### config.mk
export PLATFORM = ihp-sg13g2
export DESIGN_NAME = bram_wide_read_streamer_flat
export DESIGN_NICKNAME = d
export VERILOG_FILES = /design/src/rtl/bram_wide_read_streamer_if.sv /design/src/rtl/bram_wide_read_streamer.sv /design/src/flat_wrapper.sv
export SDC_FILE = /design/constraint.sdc
export NUM_CORES = 1
export LEC_CHECK = 0
export ABC_AREA = 1
export ABC_CLOCK_PERIOD_IN_PS = 1350
export BUFFER_PORTS_ARGS = -buffer_cell sg13g2_buf_2
export CORE_ASPECT_RATIO = 0.6
export CORE_UTILIZATION = 53
export CTS_BUF_LIST = sg13g2_buf_2
export DETAILED_ROUTE_END_ITERATION = 10
export PLACE_DENSITY = 0.78
export SYNTH_ARGS = -nofsm -noshare
export SYNTH_HDL_FRONTEND = slang
export SYNTH_SLANG_ARGS = --single-unit
### constraint.sdc
create_clock -name clk -period 1.35 [get_ports clk]
set_input_delay 0.135 -clock clk [delete_from_list [all_inputs] [get_ports clk]]
set_output_delay 0.135 -clock clk [all_outputs]
set_load 0.005 [all_outputs]
### src/rtl/bram_wide_read_streamer_if.sv
// Purpose : bundles the control, RAM read-port and output-stream signals of
//           bram_wide_read_streamer into one interface.
// Signals : start/base_addr/length  -> transfer request
//           busy/done               <- transfer status
//           rce/ra                  <- RAM read enable / wide word address
//           rq                      -> RAM read data (1-cycle latency)
//           m_valid/m_data/m_ready  <> output valid/ready stream
// Modports: slave  = streamer view, master = environment (RAM + consumer) view
interface bram_wide_read_streamer_if #(
    parameter int RD_WIDTH  = 32,
    parameter int RA_WIDTH  = 10,
    parameter int LEN_WIDTH = 11
);
    logic                 start;
    logic [RA_WIDTH-1:0]  base_addr;
    logic [LEN_WIDTH-1:0] length;
    logic                 busy;
    logic                 done;
    logic                 rce;
    logic [RA_WIDTH-1:0]  ra;
    logic [RD_WIDTH-1:0]  rq;
    logic                 m_valid;
    logic [RD_WIDTH-1:0]  m_data;
    logic                 m_ready;

    modport slave (
        input  start, base_addr, length, rq, m_ready,
        output busy, done, rce, ra, m_valid, m_data
    );

    modport master (
        output start, base_addr, length, rq, m_ready,
        input  busy, done, rce, ra, m_valid, m_data
    );
endinterface

### src/rtl/bram_wide_read_streamer.sv
// Purpose : read-side sequencer for a narrow-write / wide-read BRAM. On start
//           it issues a run of wide-word reads, absorbs the RAM's 1-cycle read
//           latency in a 3-entry FIFO and streams the words out at up to one
//           word per cycle.
// Ports   : clk   - rising-edge clock shared with the RAM
//           rst_n - asynchronous active-low reset
//           bus   - bram_wide_read_streamer_if.slave (request, status, RAM read
//                   port, output stream)
//
// state  | meaning
// -------+--------------------------------------------------------------
// S_IDLE | waiting for start; start sampled here only
// S_RUN  | issuing reads and draining the FIFO
// S_DONE | one-cycle completion pulse, then back to S_IDLE
module bram_wide_read_streamer #(
    parameter int RD_WIDTH  = 32,
    parameter int RA_WIDTH  = 10,
    parameter int LEN_WIDTH = 11
) (
    input  logic                          clk,
    input  logic                          rst_n,
    bram_wide_read_streamer_if.slave      bus
);
    typedef enum logic [1:0] {S_IDLE, S_RUN, S_DONE} state_t;

    state_t               r_state;
    state_t               w_state_nxt;

    logic [RA_WIDTH-1:0]  r_base;
    logic [LEN_WIDTH-1:0] r_len;
    logic [LEN_WIDTH-1:0] r_issued;
    logic [LEN_WIDTH-1:0] r_popped;
    logic                 r_inflight;
    logic [1:0]           r_occ;
    logic [1:0]           r_wr_ptr;
    logic [1:0]           r_rd_ptr;
    logic [RD_WIDTH-1:0]  r_mem [3];

    logic                 w_start_acc;
    logic                 w_rce;
    logic                 w_push;
    logic                 w_pop;
    logic                 w_last_pop;

    assign w_start_acc = (r_state == S_IDLE) && bus.start;
    // Credit check counts the word still in the RAM pipe, so the FIFO can never
    // overflow and rce never depends on m_ready.
    assign w_rce       = (r_state == S_RUN) && (r_issued < r_len) &&
                         (({1'b0, r_occ} + {2'b00, r_inflight}) < 3'd3);
    assign w_push      = r_inflight;
    assign w_pop       = (r_occ != 2'd0) && bus.m_ready;
    assign w_last_pop  = w_pop && (r_popped == (r_len - LEN_WIDTH'(1)));

    assign bus.rce     = w_rce;
    assign bus.ra      = r_base + r_issued[RA_WIDTH-1:0];
    assign bus.busy    = (r_state != S_IDLE);
    assign bus.done    = (r_state == S_DONE);
    assign bus.m_valid = (r_occ != 2'd0);
    assign bus.m_data  = r_mem[r_rd_ptr];

    always_ff @(posedge clk or negedge rst_n) begin
        if (!rst_n) begin
            r_state <= S_IDLE;
        end else begin
            r_state <= w_state_nxt;
        end
    end

    always_comb begin
        w_state_nxt = r_state;
        case (r_state)
            S_IDLE: begin
                if (bus.start) begin
                    w_state_nxt = (bus.length != '0) ? S_RUN : S_DONE;
                end
            end
            S_RUN: begin
                if (w_last_pop) begin
                    w_state_nxt = S_DONE;
                end
            end
            S_DONE:  w_state_nxt = S_IDLE;
            default: w_state_nxt = S_IDLE;
        endcase
    end

    always_ff @(posedge clk or negedge rst_n) begin
        if (!rst_n) begin
            r_base     <= '0;
            r_len      <= '0;
            r_issued   <= '0;
            r_popped   <= '0;
            r_inflight <= 1'b0;
            r_occ      <= 2'd0;
            r_wr_ptr   <= 2'd0;
            r_rd_ptr   <= 2'd0;
            for (int i = 0; i < 3; i++) begin
                r_mem[i] <= '0;
            end
        end else begin
            r_inflight <= w_rce;
            if (w_start_acc) begin
                r_base   <= bus.base_addr;
                r_len    <= bus.length;
                r_issued <= '0;
                r_popped <= '0;
            end else begin
                if (w_rce) begin
                    r_issued <= r_issued + LEN_WIDTH'(1);
                end
                if (w_pop) begin
                    r_popped <= r_popped + LEN_WIDTH'(1);
                end
            end
            if (w_push) begin
                r_mem[r_wr_ptr] <= bus.rq;
                r_wr_ptr        <= (r_wr_ptr == 2'd2) ? 2'd0 : r_wr_ptr + 2'd1;
            end
            if (w_pop) begin
                r_rd_ptr <= (r_rd_ptr == 2'd2) ? 2'd0 : r_rd_ptr + 2'd1;
            end
            case ({w_push, w_pop})
                2'b10:   r_occ <= r_occ + 2'd1;
                2'b01:   r_occ <= r_occ - 2'd1;
                default: r_occ <= r_occ;
            endcase
        end
    end
endmodule
### src/flat_wrapper.sv
// flat-port wrapper written by rule: the top's interface ports become plain ports
module bram_wide_read_streamer_flat 
#(
    parameter int RD_WIDTH  = 32,
    parameter int RA_WIDTH  = 10,
    parameter int LEN_WIDTH = 11
)
  (clk, rst_n, bus_start, bus_base_addr, bus_length, bus_rq, bus_m_ready, bus_busy, bus_done, bus_rce, bus_ra, bus_m_valid, bus_m_data);
  bram_wide_read_streamer_if #(.RD_WIDTH(RD_WIDTH), .RA_WIDTH(RA_WIDTH), .LEN_WIDTH(LEN_WIDTH)) bus_i ();
  input  logic clk;
  input  logic rst_n;
  input wire logic [$bits(bus_i.start)-1:0] bus_start;
  input wire logic [$bits(bus_i.base_addr)-1:0] bus_base_addr;
  input wire logic [$bits(bus_i.length)-1:0] bus_length;
  input wire logic [$bits(bus_i.rq)-1:0] bus_rq;
  input wire logic [$bits(bus_i.m_ready)-1:0] bus_m_ready;
  output wire logic [$bits(bus_i.busy)-1:0] bus_busy;
  output wire logic [$bits(bus_i.done)-1:0] bus_done;
  output wire logic [$bits(bus_i.rce)-1:0] bus_rce;
  output wire logic [$bits(bus_i.ra)-1:0] bus_ra;
  output wire logic [$bits(bus_i.m_valid)-1:0] bus_m_valid;
  output wire logic [$bits(bus_i.m_data)-1:0] bus_m_data;
  assign bus_i.start = bus_start;
  assign bus_i.base_addr = bus_base_addr;
  assign bus_i.length = bus_length;
  assign bus_i.rq = bus_rq;
  assign bus_i.m_ready = bus_m_ready;
  assign bus_busy = bus_i.busy;
  assign bus_done = bus_i.done;
  assign bus_rce = bus_i.rce;
  assign bus_ra = bus_i.ra;
  assign bus_m_valid = bus_i.m_valid;
  assign bus_m_data = bus_i.m_data;
  bram_wide_read_streamer #(.RD_WIDTH(RD_WIDTH), .RA_WIDTH(RA_WIDTH), .LEN_WIDTH(LEN_WIDTH)) u_core (.clk(clk), .rst_n(rst_n), .bus(bus_i));
endmodule
==> impl_metrics.toml, run 1 <==
[routing]
wl_per_cell_um = 24.4
dr_total_vias = 7060
drt-total-wl_mm = 29.8
via_per_inst = 5.77
antenna_left = 0
drc_errors = 0
drt_iter0_markers = 470
drtPass1Iterations = 5

[setup_path]
crit_path_end_kind = "primary output"
max_stage_delay_ns = 0.20
crit_type = "reg2out"
start_kind = "register"
cp.required_ns = 1.22
critPathMaxFanout = 2
crit_buf_inv = 1
critical_path.top_delay_family = "simple AND/OR/NAND/NOR gates"
crit_top_cell = "nand2_2"
crit_chain = "nand2_2 -> o21ai_1 -> nand2_1 -> nand2_2 -> nand2_2 -> nand2_2 -> nand2_2 -> nand2_2 -> nand2_2 -> nand3_1 -> nand3_1 -> nand2_2 -> nand2_2 -> nand2_2 -> nand2_2 -> nand2_2 -> buf_2"
slowest_stage = "dfrbpq_1"
crit_arrival_ns = 1.71

[clock_network]
cts_root_buffer = "buf_2"
clk_latency_ns = 0.43
cts.sinks = 148
cts_buffers = 49
cts_tree = "done"
cts_max_level = 5
cts.clk_slew.worst_paths_ns = 0.06
clockBufferDepth = 3

[sta]
layout_setup_ws_ns = -0.496
drv_fanout = 1
final_hold_viol_count = 0
setup_viol = 31
post-route-period-util = 1.37
relSlewSlack = 0.895
rsz0062_at_grt = "true"
finClkSkew_ns = 0.0212
max_freq_mhz = 542
maxSlewViolCount = 0
timing.hold.ws_ns = 0.133
min_period_ns = 1.85
worst_slew_pin_slew_ns = 0.262

[synthesis]
synth_common_cells = "nand2_1, dfrbpq_1, o21ai_1, inv_1, nand3_1"
syn-num-nets = 921
yosys.area.top_type = "dfrbpq_1"
yosysMostFrequentCell = "nand2_1"
ys_seq_elements = 148
synth_cells = 864
ys_types = 30
synth-main-ff-cell = "dfrbpq_1"
ys_seq_area_frac = 0.546
synth_top_area_frac = 0.546
netlist_area_um2 = 13300
yosysWarnings = 1
avgSynthCellArea_um2 = 15.4
yosys-top-cells-area = "dfrbpq_1, nand2_1, o21ai_1"

[die]
start_util = 0.538
die_h_um = 158
nWellTaps = 0
die-area_um2 = 37700
core_um2 = 24700
rows = 32
pin_count = 103
die_width_um = 239

[place]
io_buffers = 102
dp.final_hpwl_mm = 19.7
gp_routability_congestion = 0.497
placed_cells = 1052
post-place-ws_ns = -0.0823

[global_routing]
grt_pass1_wl_mm = 44.9
grt_use_total = 0.101
grt_pass1_vias = 7139
grt_overflow = 0
antenna_found_initial = 0
grt_max_degree = 17

[layout]
drive_above_1_share = 0.265
final_nets = 1270
layoutNonFillerInstCount = 1223
diodes = 0
synthToLayoutAreaGrowth_pct = 32.6

[job]
max_cap_violations = 0

[outcome]
outcome = "finished with violations"
violations = "max-fanout violations, negative setup slack"

[pwr]
ir_drop_mv = 23.8
power_density_nw_per_um2 = 1050
power_leakage_nw = 579

[hold_path]
hp-class = "in2async"
==> cell families (layout without fill, tap and decap cells) <==
kind of cell	count (synthesis)	count (layout)	share of synthesized area
AOI/OAI and AO/OA	136	136	0.0947
xor gates and xnor gates	33	33	0.0361
buffers and inverters	125	484	0.0625
DFF	148	148	0.546
muxes	12	12	0.0165
and+or+nand+nor	410	410	0.244
==> layout make-up <==
| cell class | count | area [um^2] |
|---|---|---|
| Timing Repair Buffer | 345 | 3900 |
| Inverter | 78 | 452 |
| Sequential cell | 148 | 7270 |
| Fill cell | 1120 | 7080 |
| Clock buffer | 49 | 445 |
| Multi-Input combinational cell | 591 | 5470 |
| Clock inverter | 12 | 65.3 |
==> path summary, 6_finish.rpt <==
path,start,end,slack (ns),cells after the start
worst max register to register,u_core.r_issued[2],u_core.r_issued[3],-0.13,18
worst min-delay path,rst_n,u_core.r_mem[54],0.13,2
worst min register to register,u_core.r_mem[59],u_core.r_mem[59],0.30,2
max in group asynchronous,rst_n,u_core.r_popped[5],0.85,3
worst max-delay path,u_core.r_base[0],bus_ra[9],-0.50,17
min in group clk,bus_base_addr[9],u_core.r_base[9],0.26,3
==> per-stage QoR <==
| stage | util | setup TNS [ns] | cell area, um^2 | power (mW) |
|---|---|---|---|---|
| after CTS | 0.680 | -3.78 | 16800 | 17.4 |
| after detailed placement | 0.603 | -0.366 | 14900 | 15.0 |
| after floorplan | - | 0 | 13300 | 12.6 |
| after global placement | 0.603 | -0.00514 | 14900 | 14.9 |
| after global routing | 0.713 | -11.14 | 17600 | 19.6 |
| final | 0.713 | -4.94 | 17600 | 18.5 |
==> report_power, final <==
group	internal, mW	switching, mW
logic	3.57	3.56
clock network	0.742	1.12
registers	8.68	0.875
==> placed cells by master, fill, tap and decap left out, types with 3 or more instances in the layout <==
master         instances
inv_2                  6
nand2_2               71
buf_1                132
nor3_1                18
mux2_1                11
a21oi_1                7
dfrbpq_1             136
dfrbpq_2              12
xor2_1                14
nor2_2                16
nor3_2                 6
nand3_1               53
xnor2_1               19
inv_4                  3
buf_4                  4
nand2_1              206
inv_1                 81
nor2b_1                5
nor2_1                28
dlygate4sd3_1         55
buf_8                 18
buf_16                 9
o21ai_1              119
a22oi_1                8
buf_2                176
==> what timing repair did <==
action                                 4_1_cts  5_1_grt
setup endpoints to repair                   54       60
resized for setup                           43      115
gates cloned                                 0        0
setup buffers                               59       23
endpoints found under the hold margin      119        0
pin swaps                                    6       39
hold buffers                                55        0
==> layer usage <==
metal | track usage | share of wire | vias to the layer above | routed length (um)
Metal1 | - | - | 3580 | -
Metal2 | 0.254 | 0.52 | 3280 | 15500
Metal3 | 0.162 | 0.44 | 200 | 13200
Metal4 | 0.00158 | 0.037 | 0 | 1110
Metal5 | 0 | 0 | - | 0
==> flip-flops by register name (all words and copies together), names as in the netlist <==
register / cells
u_core.r_occ: 2
u_core.r_popped: 11
u_core.r_len: 11
u_core.r_rd_ptr: 2
u_core.r_state: 2
u_core.r_wr_ptr: 2
u_core.r_mem: 96
u_core.r_base: 10
u_core.r_issued: 11
u_core.r_inflight: 1
(Power assumes the default switching activity.)
==> inputs of run 2 (changes only) <==
--- a/config.mk
+++ b/config.mk
@@ -8,8 +8,10 @@
 export ABC_AREA = 1
 export ABC_CLOCK_PERIOD_IN_PS = 1350
 export BUFFER_PORTS_ARGS = -buffer_cell sg13g2_buf_2
+export CELL_PAD_IN_SITES_DETAIL_PLACEMENT = 1
+export CELL_PAD_IN_SITES_GLOBAL_PLACEMENT = 1
 export CORE_ASPECT_RATIO = 0.6
-export CORE_UTILIZATION = 53
+export CORE_UTILIZATION = 42
 export CTS_BUF_LIST = sg13g2_buf_2
 export DETAILED_ROUTE_END_ITERATION = 10
 export PLACE_DENSITY = 0.78
==> run 2 against run 1 <==
  * The flow still finishes with violations (max-fanout violations, negative setup slack)
  * Non-clock buffer count rose by 18
  * Total power rose by 2.6%
  * Cell area rose by 1.4%
==> impl_metrics.toml, run 2 (synthesized netlist as in run 1, its figures left out) <==
[outcome]
outcome = "finished with violations"
violations = "max-fanout violations, negative setup slack"

[clock_network]
cts.sinks = 148
cts_root_buffer = "buf_2"
cts_buffers = 49
cts_max_level = 5
clk_latency_ns = 0.43
cts.clk_slew.worst_paths_ns = 0.07
cts_tree = "done"
clockBufferDepth = 3

[setup_path]
rr_worst_depth = 20
cp.required_ns = 1.22
r2r-end = "u_core.r_issued[10]"
start_kind = "register"
reg2reg_from = "u_core.r_issued[1]"
crit_arrival_ns = 1.74
r2r_slack_ns = -0.23
critPathMaxFanout = 3
crit_path_end_kind = "primary output"
crit_type = "reg2out"

[routing]
drt-total-wl_mm = 33.8
dr_wl_metal3_mm = 14.4
dr_total_vias = 7103
wl_metal2_mm = 18.6
wl_per_cell_um = 27.2
wl_metal4_um = 781
drt_iter0_markers = 297
via_per_inst = 5.72
drc_errors = 0
antenna_left = 0
drtPass1Iterations = 4

[sta]
rsz0062_at_grt = "true"
layout_setup_ws_ns = -0.528
finClkSkew_ns = 0.0248
tns_ns = -4.87
drv_fanout = 1
post-route-period-util = 1.39
min_period_ns = 1.88
relSlewSlack = 0.899
maxSlewViolCount = 0
max_freq_mhz = 532
worst_slew_pin_slew_ns = 0.252
final_hold_viol_count = 0
setup_viol = 22

[job]
max_cap_violations = 0

[pwr]
power_density_nw_per_um2 = 1070
switching_share = 0.309
power_mw = 19.0
seqPwrFrac = 0.504
switchingPower_mw = 5.88
ir_drop_mv = 12.2
comb_power_share = 0.394
power_leakage_nw = 826
p_int_mw = 13.1
clock_power_share = 0.101

[layout]
final_nets = 1288
mostFrequentLayoutCells = "nand2_1, buf_2, buf_1"
fill_cells = 2102
layout_commonest_cell = "nand2_1"
regMostFlops = "u_core.r_mem"
synthToLayoutAreaGrowth_pct = 34.5
drive_above_1_share = 0.278
diodes = 0
largest_reg_flops = 96

[hold_path]
hp-class = "in2async"

[global_routing]
grt_overflow = 0
antenna_found_initial = 0
grt_max_degree = 17
grt_pass1_vias = 7867
grt_pass1_wl_mm = 51.9
grt_use_total = 0.0960

[die]
die_width_um = 265
die_h_um = 173
nWellTaps = 0
start_util = 0.426
die-area_um2 = 45700
pin_count = 103
core_um2 = 31200
rows = 36

[place]
gp_routability_congestion = 0.486
dp.final_hpwl_mm = 22.1
io_buffers = 102
==> run 2: changes by cell type in the layout (fill, tap and decap cells not counted), sizes merged <==
cell | before | now
dlygate4sd3 | 55 | 54
buf | 339 | 358
==> run 2: layout make-up <==
class / count / area (um^2) / area share
Clock buffer: 49 / 445 / 0.0249
Sequential cell: 148 / 7270 / 0.407
Clock inverter: 12 / 65.3 / 0.00366
Inverter: 78 / 468 / 0.0262
Timing Repair Buffer: 363 / 4080 / 0.228
Multi-Input combinational cell: 591 / 5530 / 0.310
==> run 2: worst max path at each step <==
| stage | depth (start not counted) | end | startpoint |
|---|---|---|---|
| final | 15 | bus_ra[8] | u_core.r_issued[1] |
| after global routing | 15 | bus_ra[8] | u_core.r_issued[1] |
| after CTS | 15 | bus_ra[8] | u_core.r_issued[1] |
| after detailed placement | 15 | u_core.r_issued[10] | u_core.r_len[1] |
| after global placement | 15 | u_core.r_issued[1] | u_core.r_len[1] |
| after floorplan | 12 | u_core.r_state[0] | u_core.r_len[1] |
==> run 2: layer usage <==
metal,up-vias,global-route usage,part of all wire
Metal5,-,0,0
Metal4,0,0.000489,0.023
Metal3,106,0.152,0.43
Metal2,3382,0.241,0.55
Metal1,3615,-,-
==> run 2: timing repair <==
action / CTS / global route
hold buffers: 54 / 0
endpoints found under the setup margin: 56 / 66
pin swaps: 22 / 51
setup buffers: 85 / 30
gates resized for setup: 69 / 125
hold endpoints to repair: 118 / 0
==> run 2: through the flow <==
stage / instances / hold slack [ns] / setup WS, ns / cell area (um^2) / util
global route: 1241 / 0.00905 / -0.725 / 17900 / 0.573
finish: 1241 / 0.0599 / -0.528 / 17900 / 0.573
CTS: 1253 / 0.0485 / -0.458 / 17200 / 0.553
global placement: 1058 / 0.277 / -0.0749 / 14900 / 0.478
detailed placement: 1058 / 0.281 / -0.122 / 14900 / 0.478
floorplan: 864 / 0.232 / 0.0251 / 13300 / -
==> run 2: power by group through the flow <==
stage               Combinational [mW]  Sequential, mW  Clock [mW]
floorplan                         3.32            9.29           0
global placement                  5.44            9.49           0
detailed placement                5.65            9.55           0
CTS                               6.53            9.48        1.91
global route                      8.30            9.74        2.14
finish                            7.50            9.59        1.92
==> run 2: critical path, cell delays in order (launching register included) <==
cell	delay (ns)
dfrbpq_2	0.21
nand2_1	0.09
o21ai_1	0.08
nand2_1	0.09
nand2_2	0.05
nand2_2	0.05
nand2_2	0.05
nand2_2	0.06
nand2_2	0.05
nand2_2	0.05
nand3_1	0.06
nand3_1	0.13
nand2_2	0.06
buf_2	0.08
xor2_1	0.11
buf_2	0.10
